## src/rtl/syn_lb_blk_decoder.sv

```systemverilog
// Local-bus fan-out: blk1 selects one of NUM_CHLD children and {blk0, base} goes to it.
// Writes take one cycle; reads return child data, or DEFAULT_RD_DATA with lb_err when unmapped or timed out.
module syn_lb_blk_decoder #(
  parameter int LB_DATA_W  = 32,
  parameter int LB_BASE_W  = 8,
  parameter int LB_BLK_0_W = 4,
  parameter int LB_BLK_1_W = 4,
  parameter int LB_ADDR_W  = LB_BLK_1_W + LB_BLK_0_W + LB_BASE_W,
  parameter int NUM_CHLD   = 4,
  parameter int TIMEOUT    = 16,
  parameter logic [LB_DATA_W-1:0] DEFAULT_RD_DATA = 32'hDEADBEEF
) (
  input  logic                            clk_ir,
  input  logic                            rst_ih,
  input  logic                            lb_wr_en,
  input  logic                            lb_rd_en,
  input  logic [LB_ADDR_W-1:0]            lb_addr,
  input  logic [LB_DATA_W-1:0]            lb_wr_data,
  output logic                            lb_wr_valid,
  output logic                            lb_rd_valid,
  output logic [LB_DATA_W-1:0]            lb_rd_data,
  output logic                            lb_busy,
  output logic                            lb_err,
  output logic [NUM_CHLD-1:0]             chld_wr_en,
  output logic [NUM_CHLD-1:0]             chld_rd_en,
  output logic [LB_BLK_0_W+LB_BASE_W-1:0] chld_addr,
  output logic [LB_DATA_W-1:0]            chld_wr_data,
  input  logic [NUM_CHLD-1:0]             chld_rd_valid,
  input  logic [NUM_CHLD*LB_DATA_W-1:0]   chld_rd_data
);

  localparam int CA_W  = LB_BLK_0_W + LB_BASE_W;
  localparam int CNT_W = $clog2(TIMEOUT + 1);

  typedef enum logic [1:0] {IDLE, WR, RD_WAIT, RESP} state_t;

  state_t                  state_q, state_d;
  logic [LB_BLK_1_W-1:0]   sel_q, sel_d;
  logic [CA_W-1:0]         addr_q, addr_d;
  logic [LB_DATA_W-1:0]    wdat_q, wdat_d;
  logic [LB_DATA_W-1:0]    rdat_q, rdat_d;
  logic                    err_q, err_d;
  logic [CNT_W-1:0]        cnt_q, cnt_d;

  logic [LB_BLK_1_W-1:0]   req_blk;
  logic                    req_mapped;
  logic                    sel_mapped;
  logic                    sel_vld;
  logic [LB_DATA_W-1:0]    sel_dat;

  assign req_blk    = lb_addr[LB_ADDR_W-1 -: LB_BLK_1_W];
  assign req_mapped = {1'b0, req_blk} < (LB_BLK_1_W+1)'(NUM_CHLD);
  assign sel_mapped = {1'b0, sel_q} < (LB_BLK_1_W+1)'(NUM_CHLD);

  // Only the selected child's valid/data are observed; the rest are ignored.
  always_comb begin
    sel_vld = 1'b0;
    sel_dat = '0;
    for (int i = 0; i < NUM_CHLD; i++) begin
      if (sel_q == LB_BLK_1_W'(i)) begin
        sel_vld = chld_rd_valid[i];
        sel_dat = chld_rd_data[i*LB_DATA_W +: LB_DATA_W];
      end
    end
  end

  always_comb begin
    state_d = state_q;
    sel_d   = sel_q;
    addr_d  = addr_q;
    wdat_d  = wdat_q;
    rdat_d  = rdat_q;
    err_d   = err_q;
    cnt_d   = cnt_q;
    case (state_q)
      IDLE: begin
        if (lb_wr_en) begin
          sel_d   = req_blk;
          addr_d  = lb_addr[CA_W-1:0];
          wdat_d  = lb_wr_data;
          state_d = WR;
        end else if (lb_rd_en) begin
          sel_d  = req_blk;
          addr_d = lb_addr[CA_W-1:0];
          cnt_d  = '0;
          if (req_mapped) begin
            err_d   = 1'b0;
            state_d = RD_WAIT;
          end else begin
            rdat_d  = DEFAULT_RD_DATA;
            err_d   = 1'b1;
            state_d = RESP;
          end
        end
      end
      WR: state_d = IDLE;
      RD_WAIT: begin
        // Data sampled in the last timeout cycle still beats the timeout.
        if (sel_vld) begin
          rdat_d  = sel_dat;
          err_d   = 1'b0;
          state_d = RESP;
        end else if (cnt_q == CNT_W'(TIMEOUT - 1)) begin
          rdat_d  = DEFAULT_RD_DATA;
          err_d   = 1'b1;
          state_d = RESP;
        end else begin
          cnt_d = cnt_q + CNT_W'(1);
        end
      end
      RESP: begin
        err_d   = 1'b0;
        state_d = IDLE;
      end
      default: state_d = IDLE;
    endcase
  end

  always_ff @(posedge clk_ir) begin
    if (rst_ih) begin
      state_q <= IDLE;
      sel_q   <= '0;
      addr_q  <= '0;
      wdat_q  <= '0;
      rdat_q  <= '0;
      err_q   <= 1'b0;
      cnt_q   <= '0;
    end else begin
      state_q <= state_d;
      sel_q   <= sel_d;
      addr_q  <= addr_d;
      wdat_q  <= wdat_d;
      rdat_q  <= rdat_d;
      err_q   <= err_d;
      cnt_q   <= cnt_d;
    end
  end

  always_comb begin
    chld_wr_en = '0;
    chld_rd_en = '0;
    for (int i = 0; i < NUM_CHLD; i++) begin
      if (sel_q == LB_BLK_1_W'(i)) begin
        chld_wr_en[i] = (state_q == WR);
        chld_rd_en[i] = (state_q == RD_WAIT) && (cnt_q == '0);
      end
    end
  end

  assign lb_wr_valid  = (state_q == WR);
  assign lb_rd_valid  = (state_q == RESP);
  assign lb_err       = ((state_q == WR) && !sel_mapped) || ((state_q == RESP) && err_q);
  assign lb_busy      = (state_q != IDLE);
  assign lb_rd_data   = rdat_q;
  assign chld_addr    = addr_q;
  assign chld_wr_data = wdat_q;

endmodule

```

## config.mk

```make
export PLATFORM = asap7
export DESIGN_NAME = syn_lb_blk_decoder
export DESIGN_NICKNAME = d
export VERILOG_FILES = /design/src/rtl/syn_lb_blk_decoder.sv
export SDC_FILE = /design/constraint.sdc
export NUM_CORES = 1
export LEC_CHECK = 0
export BUFFER_PORTS_ARGS = -buffer_cell BUFx2_ASAP7_75t_R
export CAP_MARGIN = 30
export CORE_UTILIZATION = 35
export CORNER = TC
export CTS_CLUSTER_SIZE = 25
export DETAILED_ROUTE_END_ITERATION = 7
export GPL_TIMING_DRIVEN = 1
export HOLD_SLACK_MARGIN = 6.0
export PLACE_DENSITY_LB_ADDON = 0.3
export SETUP_SLACK_MARGIN = 30.0
export SLEW_MARGIN = 5
export SYNTH_ARGS = -nofsm -noshare
export SYNTH_HDL_FRONTEND = slang
export SYNTH_SLANG_ARGS = --single-unit
```

## constraint.sdc

```tcl
# times in ps, capacitances in fF
create_clock -name clk_ir -period 410 [get_ports clk_ir]
set_input_delay 82 -clock clk_ir [delete_from_list [all_inputs] [get_ports clk_ir]]
set_output_delay 82 -clock clk_ir [all_outputs]
set_load 5 [all_outputs]
```

==> results of run 1 <==
[per-layer routing]
metal  vias up  track usage [%]  routed length, µm
M1        2382                -                  -
M2        3139             20.2                741
M3         490             15.0                772
M4         131             5.16                287
M5           0             4.25                135
M6           0                0                  0
M7           -                0                  0
[worst max path at each step]
stage | startpoint | endpoint | depth (start not counted)
after detailed placement | state_q[1]$_SDFFE_PP0P_ | lb_rd_data[20]$_SDFFE_PP0P_ | 5
after floorplan | sel_q[0]$_SDFFE_PP0P_ | chld_wr_en[0] | 5
after global placement | state_q[1]$_SDFFE_PP0P_ | lb_rd_data[20]$_SDFFE_PP0P_ | 5
after global routing | state_q[1]$_SDFFE_PP0P_ | chld_rd_en[3] | 5
after CTS | state_q[1]$_SDFFE_PP0P_ | chld_rd_en[3] | 5
final | state_q[1]$_SDFFE_PP0P_ | chld_rd_en[3] | 5
[flip-flops by register name (all words and copies together), names as in the netlist]
signal and cells:
sel_q 4, lb_rd_data 32, cnt_q 5, state_q 2
chld_wr_data 32, err_q 1, chld_addr 12
[worst min-delay path, delay by kind of cell]
| kind | cells | cell delay [ps] |
|---|---|---|
| AO/OA/AOI/OAI | 2 | 25 |
| buffers and inverters | 1 | 15 |
[cells by family after synthesis]
kind of cell           share of synthesized area (%)
AND/OR/NAND/NOR                                 12.2
AO/OA/AOI/OAI                                   39.6
flip-flops                                      37.4
buffers and inverters                           10.8
[power by group]
group	switching [mW]	internal, mW	leakage [nW]	total (mW)
clock	0.0978	0.0535	1.96	0.151
combinational	0.143	0.113	51.6	0.256
sequential	0.0150	0.288	20.0	0.303
total	0.256	0.455	73.6	0.711
[final cells by class]
type	count	share of cell area (%)
clock buffers	10	1.13
clock inverters	6	1.12
inverters	91	4.38
multi-input cells	298	39.1
flip-flops and latches	88	28.1
well taps	102	3.25
repair buffers	285	22.9
[timing repair]
| action | 4_1_cts | 5_1_grt |
|---|---|---|
| gates resized for setup | 4 | 4 |
| setup buffers | 1 | 1 |
| setup endpoints to repair | 6 | 7 |
[through the flow]
| stage | setup slack (ps) | std cells | power, mW |
|---|---|---|---|
| final | 44.0 | 880 | 0.711 |
| after global routing | 33.1 | 880 | 0.735 |
| after CTS | 31.8 | 879 | 0.714 |
| after detailed placement | 55.9 | 862 | 0.569 |
| after global placement | 63.7 | 862 | 0.567 |
| after floorplan | 74.6 | 521 | 0.498 |
[layout by cell type (no fill, tap or decap), types with 2 or more instances in the layout]
cell type     netlist  routed
INVx1              90      90
OR3x1               3       3
NOR2x1              6       6
BUFx2              39     271
DFFHQNx1           88      85
OAI21x1             3       3
BUFx3               0      14
AO32x1              9       9
OR5x1               2       2
INVx3               0       2
OR2x2               3       3
AND4x2              0       3
OA211x2            51      51
AO22x1             32      32
AOI21x1             2       2
AND3x1              8       8
CKINVDCx5p33        0       2
AOI221x1           48      48
AO21x1             54      54
NAND2x1            21      21
AND4x1              6       3
DFFHQNx2            0       3
OA21x2              2       2
INVx5               0       3
BUFx4               0       9
AND2x2             39      39
==> flow_summary.html, run 1 <==
<table>
<tr><th>Metric</th><th>Value</th></tr>
<tr><th colspan="2">Outcome</th></tr>
<tr><td>Outcome</td><td>completed</td></tr>
<tr><th colspan="2">Floorplanning</th></tr>
<tr><td>Floorplan die area</td><td>between 200 and 300 µm²</td></tr>
<tr><td>Total core area</td><td>between 150 and 200 µm²</td></tr>
<tr><td>Initial core utilization</td><td>35.8%</td></tr>
<tr><td>Vertical die dimension</td><td>about 16 µm</td></tr>
<tr><td>Number of placed I/O pins</td><td>roughly 270</td></tr>
<tr><td>Die width</td><td>around 16 µm</td></tr>
<tr><td>Cell Rows</td><td>approximately 50</td></tr>
<tr><th colspan="2">Synthesis</th></tr>
<tr><td>Gate Count Post-Synth</td><td>~520</td></tr>
<tr><td>Most frequently used cell type in the post-synthesis netlist</td><td>INVx1</td></tr>
<tr><td>Post-synth cell types</td><td>30</td></tr>
<tr><td>Synth warn</td><td>1</td></tr>
<tr><td>Post-Syn Nets</td><td>a little over 700</td></tr>
<tr><td>Synth cell count leaders</td><td>90 x INVx1, 88 x DFFHQNx1, 54 x AO21x1</td></tr>
<tr><td>Fraction of registers with async set/reset</td><td>0%</td></tr>
<tr><td>Portion of synthesized cell area occupied by the leading cell type</td><td>between 30% and 40%</td></tr>
<tr><td>Synth Cell Area</td><td>just under 70 µm²</td></tr>
<tr><td>Cell type with the largest total area after synthesis</td><td>DFFHQNx1</td></tr>
<tr><td>Ys flop type</td><td>DFFHQNx1</td></tr>
<tr><td>Synth Register Bits</td><td>about 90</td></tr>
<tr><td>Average cell area after synthesis</td><td>0.132 µm²</td></tr>
<tr><td>Post-synthesis sequential area ratio</td><td>between 30% and 40%</td></tr>
<tr><td>Ranking of synthesized cells by area</td><td>DFFHQNx1 37%, AOI221x1 14%, OA211x2 8.7%</td></tr>
<tr><th colspan="2">Worst hold path</th></tr>
<tr><td>Worst min-delay path category</td><td>input port to register</td></tr>
<tr><td>Endpoint of the worst hold path</td><td>lb_rd_data[0]$_SDFFE_PP0P_</td></tr>
<tr><td>Hold path startpoint</td><td>chld_rd_data[0]</td></tr>
<tr><td>Worst hold stages</td><td>3</td></tr>
<tr><th colspan="2">Clock tree</th></tr>
<tr><td>Clock tree from TritonCTS</td><td>built</td></tr>
<tr><td>Number of H-tree branching levels</td><td>3</td></tr>
<tr><td>Quantity of hold-fixing buffers added after cts</td><td>0</td></tr>
<tr><td>CTS Root Buffer Type</td><td>BUFx4</td></tr>
<tr><td>Clock Pin Slew Worst Setup and Hold Paths</td><td>between 30 and 40 ps</td></tr>
<tr><td>Total number of clock tree sinks</td><td>about 90</td></tr>
<tr><td>Clock buffers created by TritonCTS</td><td>9</td></tr>
<tr><td>Clock latency of the later-clocked register in the worst-skew pair</td><td>about 66 ps</td></tr>
<tr><td>Clk buf depth</td><td>2</td></tr>
<tr><th colspan="2">Run</th></tr>
<tr><td>Number of maximum-capacitance violations</td><td>0</td></tr>
<tr><th colspan="2">Finish</th></tr>
<tr><td>Area used by sequential logic in the layout</td><td>around 26 µm²</td></tr>
<tr><td>Growth of design area from synthesis to finish</td><td>33.2%</td></tr>
<tr><td>Multi-input gate area</td><td>roughly 36 µm²</td></tr>
<tr><td>Fraction of layout instances using a drive strength above 1</td><td>a little over half</td></tr>
<tr><td>Post-route standard cell area excluding fillers</td><td>91.5 µm²</td></tr>
<tr><td>Share of the core filled with cells in the final layout</td><td>a little under half</td></tr>
<tr><td>Total inserted antenna cells</td><td>0</td></tr>
<tr><td>Layout fillers</td><td>roughly 970</td></tr>
<tr><td>Post-layout net count</td><td>approximately 960</td></tr>
<tr><th colspan="2">Route</th></tr>
<tr><td>Number of DRC markers in iteration 0</td><td>around 180</td></tr>
<tr><td>Average vias per placed instance</td><td>approximately 7.0</td></tr>
<tr><td>Routed wirelength normalized by instance count</td><td>around 2.2 µm</td></tr>
<tr><td>Total routed wirelength</td><td>approximately 1900 µm</td></tr>
<tr><td>Vias post-DR</td><td>6142</td></tr>
<tr><td>Drt first pass iters</td><td>4</td></tr>
<tr><td>Post-route ant nets</td><td>0</td></tr>
<tr><td>Count of unresolved DRC violations after routing</td><td>0</td></tr>
<tr><th colspan="2">Global route</th></tr>
<tr><td>GRT Overall Usage</td><td>approximately 9%</td></tr>
<tr><td>Global-route wire length before repair</td><td>approximately 3000 µm</td></tr>
<tr><td>Number of global-route vias before repair</td><td>roughly 5800</td></tr>
<tr><td>Remaining global-route overflow</td><td>0</td></tr>
<tr><td>Pin count of the biggest net entering global routing</td><td>70</td></tr>
<tr><th colspan="2">STA</th></tr>
<tr><td>Worst setup skew after layout</td><td>between 4 and 5 ps</td></tr>
<tr><td>Final Slew Violations</td><td>0</td></tr>
<tr><td>Worst hold margin</td><td>between 40 and 50 ps</td></tr>
<tr><td>Worst slew margin relative to its limit</td><td>roughly half</td></tr>
<tr><td>Time the worst path needs with I/O delays and setup</td><td>366 ps</td></tr>
<tr><td>Final setup viols</td><td>0</td></tr>
<tr><td>Final hold violation count</td><td>0</td></tr>
<tr><td>TNS Setup</td><td>0 ps</td></tr>
<tr><td>Setup repair after global routing missed its margin</td><td>no</td></tr>
<tr><td>Period utilisation layout</td><td>about nine tenths</td></tr>
<tr><td>Transition time of the tightest slew-check pin</td><td>between 150 and 200 ps</td></tr>
<tr><td>Highest attainable clock frequency</td><td>between 2 and 3 GHz</td></tr>
<tr><th colspan="2">Placement</th></tr>
<tr><td>HPWL after detailed placement</td><td>about 1500 µm</td></tr>
<tr><td>Final weighted congestion in routability-driven placement</td><td>0.586</td></tr>
<tr><td>Buffers added on ports</td><td>around 270</td></tr>
<tr><td>Placed standard-cell area</td><td>between 80 and 90 µm²</td></tr>
<tr><th colspan="2">Worst setup path</th></tr>
<tr><td>Ordered list of cells on the worst path</td><td>INVx3 &gt; AND3x1 &gt; AND5x2 &gt; AND2x2 &gt; BUFx2</td></tr>
<tr><td>RR Startpoint</td><td>cnt_q[0]$_SDFFE_PP0P_</td></tr>
<tr><td>Cell with the largest stage delay on the worst path</td><td>DFFHQNx2</td></tr>
<tr><td>Required time reported for the critical path endpoint</td><td>328 ps</td></tr>
<tr><td>Stage delay of the slowest cell on the critical path</td><td>~69 ps</td></tr>
<tr><td>Buf+Inv Stages, Crit Path</td><td>2</td></tr>
<tr><td>R2r setup slk</td><td>around 55 ps</td></tr>
<tr><td>Number of cells traversed by the worst register-to-register path</td><td>5</td></tr>
<tr><td>Critical path class</td><td>register to output port</td></tr>
<tr><td>Kind of cell with the highest combined delay on the critical path</td><td>simple AND/OR/NAND/NOR gates</td></tr>
<tr><td>Crit Reg-Reg Endpoint</td><td>lb_rd_data[20]$_SDFFE_PP0P_</td></tr>
<tr><td>Startpoint Class</td><td>register</td></tr>
<tr><td>Data arrival time of the critical path</td><td>284 ps</td></tr>
<tr><td>Crit Path Max Fanout</td><td>7</td></tr>
<tr><td>Crit. End Element</td><td>output port</td></tr>
<tr><th colspan="2">Power</th></tr>
<tr><td>Leakage power summed over all cells</td><td>between 70 and 80 nW</td></tr>
<tr><td>Power density of the placed cells</td><td>just under 8000 nW/µm²</td></tr>
<tr><td>Peak VDD IR</td><td>around 2.0 mV</td></tr>
</table>
(Power assumes the default switching activity.)
==> run 2, diff against run 1 <==
- CORE_UTILIZATION: 35 -> 42
==> flow_summary.html, run 2 (synthesized netlist as in run 1, its figures left out) <==
<table>
<tr><th>Metric</th><th>Value</th></tr>
<tr><th colspan="2">Floorplanning</th></tr>
<tr><td>Cell Rows</td><td>47</td></tr>
<tr><td>Vertical die dimension</td><td>roughly 15 µm</td></tr>
<tr><td>Total core area</td><td>162 µm²</td></tr>
<tr><td>Number of placed I/O pins</td><td>between 200 and 300</td></tr>
<tr><td>Floorplan die area</td><td>219 µm²</td></tr>
<tr><td>Die width</td><td>14.8 µm</td></tr>
<tr><td>Initial core utilization</td><td>42.5%</td></tr>
<tr><th colspan="2">Power</th></tr>
<tr><td>Logic gate share of total power</td><td>about a third</td></tr>
<tr><td>Sum of internal, switching and leakage power</td><td>0.784 mW</td></tr>
<tr><td>Peak VDD IR</td><td>2.46 mV</td></tr>
<tr><td>Psw</td><td>between 0.2 and 0.3 mW</td></tr>
<tr><td>Proportion of total power due to net switching</td><td>32.0%</td></tr>
<tr><td>Power density of the placed cells</td><td>8440 nW/µm²</td></tr>
<tr><td>Internal Power</td><td>around 0.53 mW</td></tr>
<tr><td>Clk pwr share</td><td>approximately 28%</td></tr>
<tr><td>Part of the total power dissipated in sequential elements</td><td>38.7%</td></tr>
<tr><td>Leakage power summed over all cells</td><td>between 70 and 80 nW</td></tr>
<tr><th colspan="2">Finish</th></tr>
<tr><td>Share of the core filled with cells in the final layout</td><td>between 50% and 60%</td></tr>
<tr><td>Fraction of layout instances using a drive strength above 1</td><td>around 53%</td></tr>
<tr><td>Post-layout net count</td><td>a little under 1000</td></tr>
<tr><td>Filler-free cell count of the finished design</td><td>879</td></tr>
<tr><td>Leading cell types in the layout, fill and taps excluded</td><td>271 x BUFx2, 90 x INVx1, 85 x DFFHQNx1</td></tr>
<tr><td>Total inserted antenna cells</td><td>0</td></tr>
<tr><td>Growth of design area from synthesis to finish</td><td>35.2%</td></tr>
<tr><td>Most common cell after layout, fill and taps aside</td><td>BUFx2</td></tr>
<tr><th colspan="2">Worst setup path</th></tr>
<tr><td>Critical path class</td><td>register to output port</td></tr>
<tr><td>Required time reported for the critical path endpoint</td><td>about 330 ps</td></tr>
<tr><td>Startpoint Class</td><td>register</td></tr>
<tr><td>Crit. End Element</td><td>output port</td></tr>
<tr><td>Stage delay of the slowest cell on the critical path</td><td>between 60 and 70 ps</td></tr>
<tr><td>RR Startpoint</td><td>sel_q[1]$_SDFFE_PP0P_</td></tr>
<tr><td>Buf+Inv Stages, Crit Path</td><td>2</td></tr>
<tr><td>Ordered list of cells on the worst path</td><td>BUFx3 &gt; AND4x2 &gt; AND3x1 &gt; BUFx2</td></tr>
<tr><td>Crit Path Max Fanout</td><td>20</td></tr>
<tr><td>R2r setup slk</td><td>59 ps</td></tr>
<tr><td>Data arrival time of the critical path</td><td>~290 ps</td></tr>
<tr><td>Crit Reg-Reg Endpoint</td><td>lb_rd_data[20]$_SDFFE_PP0P_</td></tr>
<tr><td>Cell with the largest stage delay on the worst path</td><td>AND4x2</td></tr>
<tr><td>Kind of cell with the highest combined delay on the critical path</td><td>simple AND/OR/NAND/NOR gates</td></tr>
<tr><td>Number of cells traversed by the worst register-to-register path</td><td>6</td></tr>
<tr><th colspan="2">STA</th></tr>
<tr><td>Final setup viols</td><td>0</td></tr>
<tr><td>Period utilisation layout</td><td>about nine tenths</td></tr>
<tr><td>Setup repair after global routing missed its margin</td><td>no</td></tr>
<tr><td>Final hold violation count</td><td>0</td></tr>
<tr><td>Time the worst path needs with I/O delays and setup</td><td>about 370 ps</td></tr>
<tr><td>Highest attainable clock frequency</td><td>around 2.7 GHz</td></tr>
<tr><td>Worst slew margin relative to its limit</td><td>between 50 and 60%</td></tr>
<tr><td>Worst setup skew after layout</td><td>between 4 and 5 ps</td></tr>
<tr><td>Transition time of the tightest slew-check pin</td><td>about 140 ps</td></tr>
<tr><td>Final Slew Violations</td><td>0</td></tr>
<tr><td>TNS Setup</td><td>0 ps</td></tr>
<tr><th colspan="2">Route</th></tr>
<tr><td>Number of DRC markers in iteration 0</td><td>about 180</td></tr>
<tr><td>M4 layer wire length in the routed design</td><td>~310 µm</td></tr>
<tr><td>Post-route ant nets</td><td>0</td></tr>
<tr><td>Count of unresolved DRC violations after routing</td><td>0</td></tr>
<tr><td>Drt first pass iters</td><td>3</td></tr>
<tr><td>M3 WL post-DR</td><td>roughly 810 µm</td></tr>
<tr><td>Routed wirelength normalized by instance count</td><td>approximately 2.2 µm</td></tr>
<tr><td>Vias post-DR</td><td>6199</td></tr>
<tr><td>Average vias per placed instance</td><td>roughly 7.1</td></tr>
<tr><td>Routed length on M2</td><td>665 µm</td></tr>
<tr><td>Total routed wirelength</td><td>roughly 1900 µm</td></tr>
<tr><th colspan="2">Global route</th></tr>
<tr><td>Remaining global-route overflow</td><td>0</td></tr>
<tr><td>Pin count of the biggest net entering global routing</td><td>36</td></tr>
<tr><td>GRT Overall Usage</td><td>approximately a tenth</td></tr>
<tr><td>Global-route wire length before repair</td><td>2860 µm</td></tr>
<tr><td>Number of global-route vias before repair</td><td>about 6000</td></tr>
<tr><th colspan="2">Worst hold path</th></tr>
<tr><td>Worst min-delay path category</td><td>input port to register</td></tr>
<tr><td>Worst hold stages</td><td>3</td></tr>
<tr><td>Endpoint of the worst hold path</td><td>lb_rd_data[16]$_SDFFE_PP0P_</td></tr>
<tr><td>Hold path startpoint</td><td>chld_rd_data[16]</td></tr>
<tr><th colspan="2">Clock tree</th></tr>
<tr><td>Clock tree from TritonCTS</td><td>built</td></tr>
<tr><td>Number of H-tree branching levels</td><td>3</td></tr>
<tr><td>Total number of clock tree sinks</td><td>88</td></tr>
<tr><td>Clock Pin Slew Worst Setup and Hold Paths</td><td>about 28 ps</td></tr>
<tr><td>Clock latency of the later-clocked register in the worst-skew pair</td><td>around 66 ps</td></tr>
<tr><td>Clk buf depth</td><td>2</td></tr>
<tr><td>CTS Root Buffer Type</td><td>BUFx4</td></tr>
<tr><td>Clock buffers created by TritonCTS</td><td>9</td></tr>
<tr><td>Quantity of hold-fixing buffers added after cts</td><td>0</td></tr>
<tr><th colspan="2">Placement</th></tr>
<tr><td>HPWL after detailed placement</td><td>between 1500 and 2000 µm</td></tr>
<tr><td>Final weighted congestion in routability-driven placement</td><td>between 0.6 and 0.7</td></tr>
<tr><td>Cell Count Post-Placement</td><td>about 860</td></tr>
<tr><td>Buffers added on ports</td><td>between 200 and 300</td></tr>
<tr><th colspan="2">Run</th></tr>
<tr><td>Number of maximum-capacitance violations</td><td>0</td></tr>
<tr><th colspan="2">Outcome</th></tr>
<tr><td>Outcome</td><td>completed</td></tr>
</table>
==> run 2: cell type report <==
cell class	count	area, µm²
Clock buffer	14	2.55
Clock inverter	2	0.394
Fill cell	822	68.8
Timing Repair Buffer	292	21.7
Inverter	91	4.01
Sequential cell	88	25.7
Multi-Input combinational cell	298	35.8
Tap cell	94	2.74
==> run 2: stage by stage <==
step | setup WS, ps | cell area, µm² | hold slack, ps
2_1_floorplan | 74.6 | 68.7 | 58.6
3_3_place_gp | 64.6 | 88.9 | 61.1
3_5_place_dp | 59.8 | 88.9 | 61.4
4_1_cts | 30.9 | 92.0 | 41.3
5_1_grt | 32.1 | 92.9 | 38.3
6_report | 42.2 | 92.9 | 42.5
==> run 2: tightest hold or removal path, stage by stage <==
cell,delay (ps)
BUFx2,15
AOI221x1,12
AOI221x1,14
==> run 2: per-layer routing <==
| metal | GRT usage [%] | vias to the layer above | part of all wire [%] |
|---|---|---|---|
| M1 | - | 2396 | - |
| M2 | 21.8 | 3192 | 35 |
| M3 | 18.4 | 477 | 42 |
| M4 | 6.04 | 134 | 16 |
| M5 | 4.34 | 0 | 6.6 |
| M6 | 0 | 0 | 0 |
| M7 | 0 | - | 0 |
==> run 2: power by group through the flow <==
stage	registers, mW	clock network [mW]	logic [mW]
final	0.304	0.221	0.259
after global routing	0.305	0.230	0.270
after CTS	0.304	0.222	0.256
after detailed placement	0.315	0	0.254
after global placement	0.314	0	0.252
after floorplan	0.311	0	0.187
==> run 2: what timing repair did <==
action | 4_1_cts | 5_1_grt
gates resized for setup | 5 | 4
setup endpoints to repair | 7 | 7
setup buffers | 1 | 7
==> run 2: how the worst max path moves through the flow <==
stage	start	end	slack (ps)	depth (start not counted)
4_1_cts	sel_q[1]$_SDFFE_PP0P_	chld_wr_en[3]	31	4
5_1_grt	sel_q[0]$_SDFFE_PP0P_	chld_rd_en[1]	32	4
6_report	sel_q[0]$_SDFFE_PP0P_	chld_wr_en[0]	42	4
3_3_place_gp	state_q[1]$_SDFFE_PP0P_	lb_rd_data[20]$_SDFFE_PP0P_	65	5
2_1_floorplan	sel_q[0]$_SDFFE_PP0P_	chld_wr_en[0]	75	5
3_5_place_dp	state_q[1]$_SDFFE_PP0P_	lb_rd_data[20]$_SDFFE_PP0P_	60	5
